===== src/rtl/add_mul_comp_seq.sv =====
// Handshaked arithmetic unit: adds in one cycle, or multiplies by iterative shift-add over WIDTH cycles.
// Compare-select mode picks add when A > B and multiply otherwise.
module add_mul_comp_seq #(
   parameter int WIDTH = 4
) (
   input  logic                 clk,
   input  logic                 rst_n,
   input  logic                 in_valid,
   output logic                 in_ready,
   input  logic [WIDTH-1:0]     a,
   input  logic [WIDTH-1:0]     b,
   input  logic [1:0]           mode,
   output logic                 out_valid,
   input  logic                 out_ready,
   output logic [2*WIDTH-1:0]   result,
   output logic                 op_mul,
   output logic                 a_gt_b
);

   localparam int CW = (WIDTH > 1) ? $clog2(WIDTH) : 1;
   localparam logic [CW-1:0] LAST_CNT = CW'(WIDTH - 1);

   localparam logic [1:0] S_IDLE = 2'd0;
   localparam logic [1:0] S_MUL  = 2'd1;
   localparam logic [1:0] S_DONE = 2'd2;

   logic [1:0]          r_state;
   logic [2*WIDTH-1:0]  r_acc;
   logic [2*WIDTH-1:0]  r_mcand;
   logic [WIDTH-1:0]    r_mplier;
   logic [CW-1:0]       r_cnt;
   logic [2*WIDTH-1:0]  r_result;
   logic                r_opMul;
   logic                r_aGtB;
   logic                r_pendGt;

   logic                w_aGtB;
   logic                w_selMul;
   logic [2*WIDTH-1:0]  w_sum;
   logic [2*WIDTH-1:0]  w_partial;
   logic [2*WIDTH-1:0]  w_accNext;

   // Modes 00 and 11 have equal bits and both mean compare-select.
   assign w_aGtB    = (a > b);
   assign w_selMul  = (mode == 2'b10) | ((mode[0] == mode[1]) & ~w_aGtB);
   assign w_sum     = {{WIDTH{1'b0}}, a} + {{WIDTH{1'b0}}, b};
   assign w_partial = r_mplier[0] ? r_mcand : '0;
   assign w_accNext = r_acc + w_partial;

   assign in_ready  = (r_state == S_IDLE);
   assign out_valid = (r_state == S_DONE);
   assign result    = r_result;
   assign op_mul    = r_opMul;
   assign a_gt_b    = r_aGtB;

   // Visible outputs change only when an operation completes; the compare flag
   // of a product waits in r_pendGt until the last multiply step.
   always_ff @(posedge clk or negedge rst_n) begin
      if (!rst_n) begin
         r_state  <= S_IDLE;
         r_acc    <= '0;
         r_mcand  <= '0;
         r_mplier <= '0;
         r_cnt    <= '0;
         r_result <= '0;
         r_opMul  <= 1'b0;
         r_aGtB   <= 1'b0;
         r_pendGt <= 1'b0;
      end else begin
         case (r_state)
            S_IDLE: begin
               if (in_valid) begin
                  if (w_selMul) begin
                     r_acc    <= '0;
                     r_mcand  <= {{WIDTH{1'b0}}, a};
                     r_mplier <= b;
                     r_cnt    <= '0;
                     r_pendGt <= w_aGtB;
                     r_state  <= S_MUL;
                  end else begin
                     r_result <= w_sum;
                     r_opMul  <= 1'b0;
                     r_aGtB   <= w_aGtB;
                     r_state  <= S_DONE;
                  end
               end
            end
            S_MUL: begin
               r_acc    <= w_accNext;
               r_mcand  <= r_mcand << 1;
               r_mplier <= r_mplier >> 1;
               r_cnt    <= r_cnt + 1'b1;
               if (r_cnt == LAST_CNT) begin
                  r_result <= w_accNext;
                  r_opMul  <= 1'b1;
                  r_aGtB   <= r_pendGt;
                  r_state  <= S_DONE;
               end
            end
            S_DONE: begin
               if (out_ready) begin
                  r_state <= S_IDLE;
               end
            end
            default: r_state <= S_IDLE;
         endcase
      end
   end

endmodule


===== config.mk =====
export PLATFORM = ihp-sg13g2
export DESIGN_NAME = add_mul_comp_seq
export DESIGN_NICKNAME = d
export VERILOG_FILES = /design/src/rtl/add_mul_comp_seq.sv
export SDC_FILE = /design/constraint.sdc
export NUM_CORES = 1
export LEC_CHECK = 0
export BUFFER_PORTS_ARGS = -buffer_cell sg13g2_buf_2
export CORE_MARGIN = 20
export CORE_UTILIZATION = 30
export CTS_CLUSTER_SIZE = 7
export DETAILED_ROUTE_END_ITERATION = 8
export HOLD_SLACK_MARGIN = 0.05
export PLACE_DENSITY = 0.53
export SLEW_MARGIN = 20
export SYNTH_ARGS = -nofsm -noshare
export SYNTH_HDL_FRONTEND = slang
export SYNTH_SLANG_ARGS = --single-unit

===== constraint.sdc =====
create_clock -name clk -period 1.94 [get_ports clk]
set_clock_uncertainty 0.2 [all_clocks]
set_input_delay 0.291 -clock clk [delete_from_list [all_inputs] [get_ports clk]]
set_output_delay 0.291 -clock clk [all_outputs]
set_load 0.03 [all_outputs]

## Word level (Yosys, flattened, before mapping)

Index checks and enable logic that the tools add are counted.

| word-level totals | value |
|---|---|
| register bits after elaboration | 35 |
| output and inout port bits | 12 |
| word-level logic and storage cells | 62 |

| operators by class | value |
|---|---|
| add/subtract/negate cells | 3 |
| magnitude comparators | 1 |
| equality and inequality tests | 10 |
| mux-type cells | 30 |
| bitwise operators | 3 |
| reductions and logical operators | 6 |

Operator list:

| cell | count |
|---|---|
| $mux W8 | 8 |
| $pmux W8 S2 | 3 |
| $mux W2 | 6 |
| $reduce_and A3 Y1 | 3 |
| $add A8 B8 Y8 | 1 |
| $mux W4 | 2 |
| $pmux W4 S2 | 1 |
| $eq A2 B2 Y1 const B | 3 |
| $mux W1 | 6 |
| $ne A2 B2 Y1 const B | 3 |
| $pmux W2 S3 | 1 |
| $add A4 B4 Y5 | 1 |
| $gt A4 B4 Y1 | 1 |
| $ne A2 B1 Y1 const B | 2 |
| $pmux W1 S2 | 2 |
| $pmux W2 S2 | 1 |
| $reduce_and A4 Y1 | 1 |
| $add A2 B1 Y2 const B | 1 |
| $eq A2 B1 Y1 const B | 1 |
| $logic_not A2 Y1 | 1 |
| $reduce_bool A2 Y1 | 1 |
| $and A1 B1 Y1 | 1 |
| $eq A1 B1 Y1 | 1 |
| $not A1 Y1 | 1 |
| $or A1 B1 Y1 | 1 |

## Logic depth before layout (Yosys ltp)

Gate-level depths: netlist (run 1).

| logic depth | value |
|---|---|
| depth after elaboration | 7 |
| depth in mapped cells | 9 |
| gate-level depth less buffers | 8 |

## Worst setup path after synthesis (run 1)

No wires, ideal clock.

| path | value |
|---|---|
| kind | input -> register |
| start point | input port a[0] |
| end point | register r_acc[4] |
| library setup time | 126 ps |
| data arrival time | 1301 ps |
| setup slack | 313 ps |
| stages | 9 |
| path buffers | 1 |
| path through | nor2b_2 -> a22oi_1 -> nand4_1 -> a221oi_1 -> o21ai_1 -> a21oi_2 -> buf_8 -> nand2b_1 -> o21ai_1 |

| on the way | value |
|---|---|
| cells in the longest elaborated chain, start to end | 6 |

RTL lines:

| what | RTL line | text |
|---|---|---|
| from (decl) | 10 | `input logic [WIDTH-1:0] a,` |
| $gt A4 B4 Y1 | 44 | `assign w_aGtB = (a > b);` |
| $not A1 Y1 | 45 | `assign w_selMul = (mode == 2'b10) \| ((mode[0] == mode[1]) & ~w_aGtB);` |
| $and A1 B1 Y1 | 45 |  |
| $or A1 B1 Y1 | 45 |  |
| $ne A2 B1 Y1 (no source line) | -- |  |
| $reduce_and A3 Y1 (no source line) | -- |  |
| to (signal assigned) | 89 | `r_acc <= w_accNext;` |
| to (decl) | 28 | `logic [2*WIDTH-1:0] r_acc;` |

Every way passes these cells.
A chain may end at the register's enable or synchronous reset.

## Worst setup path in the final report (run 1)

| path | value |
|---|---|
| start point | register r_acc[0] |
| end point | register r_acc[7] |

| on the way | value |
|---|---|
| cells in the longest elaborated chain, start to end | 2 |

RTL lines:

| what | RTL line | text |
|---|---|---|
| $add A8 B8 Y8 | 48 | `assign w_accNext = r_acc + w_partial;` |
| $pmux W8 S2 | 70 | `case (r_state)` |

Every way passes these cells.

==> metrics.txt, run 1 <==
final net count=314; GP Congestion=0.500; PortBufs=25; Worst R2R Path Depth=8; area of placed instances=4070 um2; Final Hold Vio Count=0; core area=12300 um2; Worst Hold End=r_state[1]; CTS Buf Count=9; CTS tree=done; Synth Flop Type=dfrbpq_1; total die area=23200 um2; area grow syn2layout=11.5%; Synth Register Bits=35; antenna violations before repair=0; Mapped Area=3790 um2; Placement Setup Slack=0.0750 ns; largest family of logic cells by synthesized area=simple AND/OR/NAND/NOR gates; Commonest cells post-synth=dfrbpq_1 (35), nand2_1 (35), o21ai_1 (35); Startpoint Class=register; worst skew pair latency=0.22 ns; hold depth=3; htree depth=3; first-pass GRT wire length=11.5 mm; WS Path Type=register to register; DRT iter0 DRCs=50; CP arrival=1.59 ns; sequential-to-total area share from yosys stat=0.452; final setup violation count=0; VDD IR max=0.0127 V; via count=1807; max-fanout violation count=0; Leakage=0.514 uW; hold_sp=out_ready; cells after synthesis=254; worst path required time=1.84 ns; # rows=29; ant diodes=0; Syn Nets=268; top cells by area, synth=dfrbpq_1 (45%), o21ai_1 (8.4%), nand2_1 (6.7%); share of layout cells above drive strength 1=0.145; Metal2 WL=3.74 mm; Antenna Nets Post-Route=0; tap cells=0; power per cell area=723 nW/um2; reg-to-reg critical path startpoint=r_acc[0]; Slew Viols, Final=0; Boundary Pins=26; Post-CTS Resized=0; fmax=594 MHz; Remaining Overflow, GRT=0; fin crit share=0.868; minimum clock period=1.68 ns; Metal4 WL=86 um; Fillers=829; clk sinks=35; Synth Area per Inst=14.9 um2; Worst Path Max Fanout=5; HP Class=primary input to register; Final WS setup=0.256 ns; XOR/XNOR Fraction of Synth Area=0.0651; WL/cell=23.6 um; effective utilization at floorplan=0.309; slew margin rel.=0.860; drt pass-1 iters=4; mux cell area share after synthesis=0.0239; largest net degree at the start of global routing=9; R2R setup slack=0.26 ns; Netlist cell types=29; GRT Total Usage=0.0439; vias in the first global route=1860; post-CTS setup buffer count=0; Yosys top cell area share=0.452; Ys Warns=1; drt drc=0; compound-gate portion of the synthesized area=0.178; RSZ-0062 raised after global routing=no; Metal3 WL=3.33 mm; Bufs on Longest Clock Path=2; final WL=7.16 mm; Max Cap Violations=0; Simple-Gate Fraction of Synth Area=0.237; capturing point of the worst reg2reg path=r_acc[7]; hpwl dp=5.61 mm; Crit. End Element=register; hold-fix buffers at CTS=0; cell accounting for the most synthesized area=dfrbpq_1; die span in x=152 um; Worst Max-Slew Pin Slew=0.352 ns; status=completed; clock root buffer=buf_4; vias per std cell=5.96; cell area after layout=4230 um2; Die H=152 um; clock transition at the registers of the reported paths=0.04 ns; sum of negative setup slack=0 ns
==> state kept, by name, summed over array words and instances, names as in the netlist <==
register	flops
a_gt_b	1
op_mul	1
r_acc	8
r_cnt	2
r_mcand	8
r_mplier	4
r_pendGt	1
r_state	2
result	8
==> layer usage <==
| metal | share of wire | GRT usage |
|---|---|---|
| Metal5 | 0 | 0 |
| Metal4 | 0.012 | 0 |
| Metal3 | 0.47 | 0.0752 |
| Metal2 | 0.52 | 0.103 |
==> logic make-up after synthesis <==
logic type	Yosys count
AO/OA/AOI/OAI	69
XOR/XNOR	17
AND/OR/NAND/NOR	107
multiplexers	5
buffers and inverters	21
flip-flops	35
==> critical path, stage by stage (launching register included) <==
cell and delay (ns):
dfrbpq_1 0.22, a21o_1 0.15, nand3_1 0.06, nand3_1 0.14
o21ai_1 0.21, or4_1 0.15, nand4_1 0.18, o21ai_1 0.13
a21o_1 0.12
==> stage by stage <==
stage | power (uW) | hold WS, ns | util | instances
5_1_grt | 3260 | 0.0714 | 0.345 | 303
2_1_floorplan | 2410 | 0.0732 | - | 254
3_3_place_gp | 2730 | 0.0725 | 0.332 | 289
4_1_cts | 3080 | 0.0589 | 0.345 | 303
6_report | 3060 | 0.0695 | 0.345 | 303
3_5_place_dp | 2730 | 0.0757 | 0.332 | 289
==> final cells by class <==
class | count | area (um2) | share of cell area
flip-flops and latches | 35 | 1710 | 0.406
repair buffers | 44 | 376 | 0.0888
inverters | 12 | 65.3 | 0.0155
clock inverters | 5 | 27.2 | 0.00644
clock buffers | 9 | 131 | 0.0309
multi-input cells | 198 | 1910 | 0.453
==> cell usage in the layout, fill, tap and decap left out, drive strengths merged <==
master  instances
buf            53
o21ai          35
nand2          35
dfrbpq         35
nor2           23
a21oi          20
inv            17
nand2b         13
and2           10
xnor2           9
xor2            8
a22oi           6
nor2b           6
a21o            5
mux2            5
or2             5
nand4           4
nand3           4
a221oi          3
nor3            3
and3            1
or3             1
and4            1
or4             1
==> where the power goes <==
group          internal [uW]  switching (uW)  total [uW]
combinational            463             652        1110
clock                    177             170         348
sequential              1410             183        1590
==> how the worst max path moves through the flow <==
stage	cells after the start	to	start
floorplan	9	r_acc[4]	a[0]
global placement	10	result[4]	a[1]
detailed placement	10	r_acc[1]	a[1]
CTS	8	r_acc[7]	r_acc[0]
global route	8	r_acc[7]	r_acc[0]
finish	8	r_acc[7]	r_acc[0]
Note: power is estimated with default switching activity, not from simulation.
==> run 2, diff against run 1 <==
CORE_UTILIZATION = 58   (was 30)
PLACE_DENSITY = 0.87   (was 0.53)
RECOVER_POWER = 50   (was default)
==> metrics.txt, run 2 (same netlist as run 1, synthesis figures left out) <==
status=completed; minimum clock period=1.73 ns; sum of negative setup slack=0 ns; Critical-path top delay cell=dfrbpq_1; worst path required time=1.85 ns; CTS Buf Count=9; Max Cap Violations=0; VDD IR max=0.00568 V; fin crit share=0.890; Crit. End Element=register; Post-CTS Resized=0; area grow syn2layout=11.1%; Worst Hold Slack=0.0871 ns; clock root buffer=buf_4; share of layout cells above drive strength 1=0.113; largest net degree at the start of global routing=9; capturing point of the worst reg2reg path=r_acc[7]; ant diodes=0; clock transition at the registers of the reported paths=0.04 ns; PortBufs=25; Final WS setup=0.213 ns; final net count=313; post-CTS setup buffer count=0; hpwl dp=5.48 mm; HP Class=register to register; Boundary Pins=26; WL/cell=22.9 um; CTS tree=done; clk sinks=35; drt drc=0; tap cells=0; RSZ-0062 raised after global routing=no; GP Congestion=0.504; most frequent cells in the layout=o21ai_1 (35), nand2_1 (35), dfrbpq_1 (35); drt pass-1 iters=4; via count=1865; final setup violation count=0; hold_sp=result[2]; Die H=121 um; vias in the first global route=1921; Metal3 WL=2.86 mm; Antenna Nets Post-Route=0; Final Hold Vio Count=0; # rows=20; reg-to-reg critical path startpoint=r_mcand[0]; max incr delay on CP=0.25 ns; Metal2 WL=3.84 mm; Leakage=0.138 uW; Worst Hold End=result[2]; power per cell area=724 nW/um2; Metal4 WL=224 um; Placement Setup Slack=0.0508 ns; final WL=6.92 mm; Bufs on Longest Clock Path=2; htree depth=3; Worst R2R Path Depth=8; hold-fix buffers at CTS=1; Slew Viols, Final=0; Worst Path Max Fanout=7; WS Path Type=register to register; CP arrival=1.64 ns; Remaining Overflow, GRT=0; die span in x=121 um; CP Cell Sequence=a21o_1 > nand3_1 > nand3_1 > o21ai_1 > or4_1 > nand4_1 > o21ai_1 > a21o_1; Startpoint Class=register; hold depth=2; R2R setup slack=0.21 ns; first-pass GRT wire length=11.3 mm; vias per std cell=6.18; Worst Max-Slew Pin Slew=0.309 ns; buffers and inverters on the worst path=0; DRT iter0 DRCs=114; GRT Total Usage=0.0705; effective utilization at floorplan=0.622; slew margin rel.=0.877; total die area=14600 um2; fmax=579 MHz; core area=6100 um2; Crit path max-delay family=compound AO/OA/AOI/OAI gates; worst skew pair latency=0.23 ns; max-fanout violation count=0; antenna violations before repair=0
run 2: cell types whose count changed in the layout (fill, tap and decap cells not counted), sizes merged:
cell         previous run  this run
buf                    53        51
dlygate4sd3             0         1
run 2: how the worst max path moves through the flow:
stage               start       end  depth (start not counted)
3_5_place_dp         a[1]  r_acc[7]                         10
3_3_place_gp         a[1]  r_acc[7]                         10
4_1_cts        r_mcand[0]  r_acc[7]                          8
6_report       r_mcand[0]  r_acc[7]                          8
2_1_floorplan        a[0]  r_acc[4]                          9
5_1_grt        r_mcand[0]  r_acc[7]                          8
run 2: metal layers:
layer,share of wire,global-route usage
Metal4,0.032,0.00198
Metal2,0.55,0.189
Metal5,0.00072,0
Metal3,0.41,0.102
run 2: per-stage QoR:
step           area [um2]  instances  total power (uW)   util
6_report             4210        302              3050  0.691
5_1_grt              4210        302              3230  0.691
4_1_cts              4220        302              3060  0.693
3_5_place_dp         4050        287              2710  0.664
3_3_place_gp         4050        287              2660  0.664
2_1_floorplan        3790        254              2410      -
run 2: power by group:
part / switching, uW / total (uW) / internal [uW]
combinational: 647 / 1090 / 446
clock: 176 / 353 / 177
sequential: 193 / 1600 / 1410
run 2: cell type report:
cell class / count / area [um2]
inverters: 12 / 65.3
multi-input cells: 198 / 1910
flip-flops and latches: 35 / 1710
fillers: 310 / 1890
clock inverters: 5 / 27.2
repair buffers: 43 / 359
clock buffers: 9 / 131
run 2: worst min-delay path, cell delays in order (launching register included):
cell and delay, ns:
dfrbpq_1 0.18, nand2_1 0.04, o21ai_1 0.04
==> run 3, diff against run 2 <==
MAX_ROUTING_LAYER = Metal4   (was default)
==> metrics.txt, run 3 (same netlist as run 1, synthesis figures left out) <==
CTS tree=done; GP Congestion=0.623; P_int=2030 uW; combinational share of power=0.358; minimum clock period=1.72 ns; max-fanout violation count=0; vias per std cell=6.21; Net Sw Frac=0.332; capturing point of the worst reg2reg path=r_acc[7]; CTS Buf Count=9; area grow syn2layout=11.1%; Slew Viols, Final=0; fmax=580 MHz; via count=1875; clock root buffer=buf_4; Metal3 usage=0.101; antenna violations before repair=0; power per cell area=723 nW/um2; total die area=14600 um2; slew margin rel.=0.878; GRT Total Usage=0.0984; Setup crit start=r_mcand[0]; core area=6100 um2; vias in the first global route=1924; RSZ-0062 raised after global routing=no; cell area after layout=4210 um2; ant diodes=0; Startpoint Class=register; GR Util Metal4=0.00198; # rows=20; Crit path max-delay family=compound AO/OA/AOI/OAI gates; area of placed instances=4050 um2; reg-to-reg critical path startpoint=r_mcand[0]; DRT iter0 DRCs=128; CP Cell Sequence=a21o_1 > nand3_1 > nand3_1 > o21ai_1 > or4_1 > nand4_1 > o21ai_1 > a21o_1; Leakage=0.138 uW; Worst R2R Path Depth=8; most frequent cells in the layout=o21ai_1 (35), nand2_1 (35), dfrbpq_1 (35); placed cell count=287; Boundary Pins=26; Worst Max-Slew Pin Slew=0.306 ns; final net count=313; PortBufs=25; clock transition at the registers of the reported paths=0.04 ns; post-CTS setup buffer count=0; tap cells=0; drt pass-1 iters=4; effective utilization at floorplan=0.622; CP arrival=1.64 ns; fin crit share=0.889; Placement Setup Slack=0.0508 ns; hold_sp=result[2]; R2R setup slack=0.22 ns; Worst Path Max Fanout=7; hold depth=2; htree depth=3; Bufs on Longest Clock Path=2; worst path required time=1.85 ns; sum of negative setup slack=0 ns; HP Class=register to register; final WL=6.91 mm; Final Hold Vio Count=0; Max Cap Violations=0; status=completed; NetSw=1010 uW; WS Path Type=register to register; worst skew pair latency=0.23 ns; Metal2 Usage GRT=0.191; VDD IR max=0.00563 V; max incr delay on CP=0.25 ns; Antenna Nets Post-Route=0; share of layout cells above drive strength 1=0.113; Fillers=310; hpwl dp=5.48 mm; first-pass GRT wire length=11.4 mm; Remaining Overflow, GRT=0; largest net degree at the start of global routing=9; Clock power frac=0.116; final core utilization=0.691; WL/cell=22.9 um; clk sinks=35; Final WS setup=0.216 ns; buffers and inverters on the worst path=0; Die H=121 um; GRT Max-Usage Layer=Metal2; Crit. End Element=register; die span in x=121 um; Critical-path top delay cell=dfrbpq_1; share of power burned in registers=0.526; post-route insts no fill=302; final setup violation count=0; Worst Hold End=result[2]; drt drc=0
## run 3: cell counts in the layout (fill, tap and decap cells not counted)
No cell type changed its count.
## run 3: layout make-up
class | count | area [um2] | area share
clock buffers | 9 | 131 | 0.0310
multi-input cells | 198 | 1910 | 0.455
inverters | 12 | 65.3 | 0.0155
flip-flops and latches | 35 | 1710 | 0.407
repair buffers | 43 | 359 | 0.0853
clock inverters | 5 | 27.2 | 0.00646
## run 3: metrics by stage
stage                     total power, uW  hold WS (ns)
after floorplan                      2410        0.0732
after global placement               2660        0.0739
after CTS                            3060        0.0842
final                                3050        0.0870
after global routing                 3230        0.0928
after detailed placement             2710        0.0813
## run 3: worst max-delay path by stage
stage	endpoint	slack, ns	depth (start not counted)
2_1_floorplan	r_acc[4]	0.31	9
4_1_cts	r_acc[7]	0.23	8
3_5_place_dp	r_acc[7]	0.05	10
6_report	r_acc[7]	0.22	8
5_1_grt	r_acc[7]	0.09	8
3_3_place_gp	r_acc[7]	0.12	10
## run 3: routing by layer
| metal | up-vias | part of all wire | wire length [um] |
|---|---|---|---|
| Metal5 | - | 0 | 0 |
| Metal4 | 0 | 0.031 | 214 |
| Metal3 | 47 | 0.41 | 2830 |
| Metal2 | 846 | 0.56 | 3870 |
| Metal1 | 982 | - | - |
## run 3: power by group through the flow
| stage | Combinational (uW) | Sequential, uW | Clock (uW) |
|---|---|---|---|
| final | 1090 | 1600 | 353 |
| after detailed placement | 1100 | 1610 | 0 |
| after floorplan | 783 | 1620 | 0 |
| after global routing | 1220 | 1630 | 385 |
| after global placement | 1060 | 1600 | 0 |
| after CTS | 1100 | 1600 | 356 |
## run 3: worst register-to-register path: stages, from the launching register on
cell and delay [ns]:
dfrbpq_1 0.25, a21o_1 0.15, nand3_1 0.06, nand3_1 0.13
o21ai_1 0.20, or4_1 0.14, nand4_1 0.21, o21ai_1 0.14
a21o_1 0.13
## run 3: what timing repair did
action | 4_1_cts | 5_1_grt
endpoints found under the hold margin | 1 | 0
gates resized for setup | 0 | 0
endpoints found under the setup margin | 0 | 0
hold buffers | 1 | 0
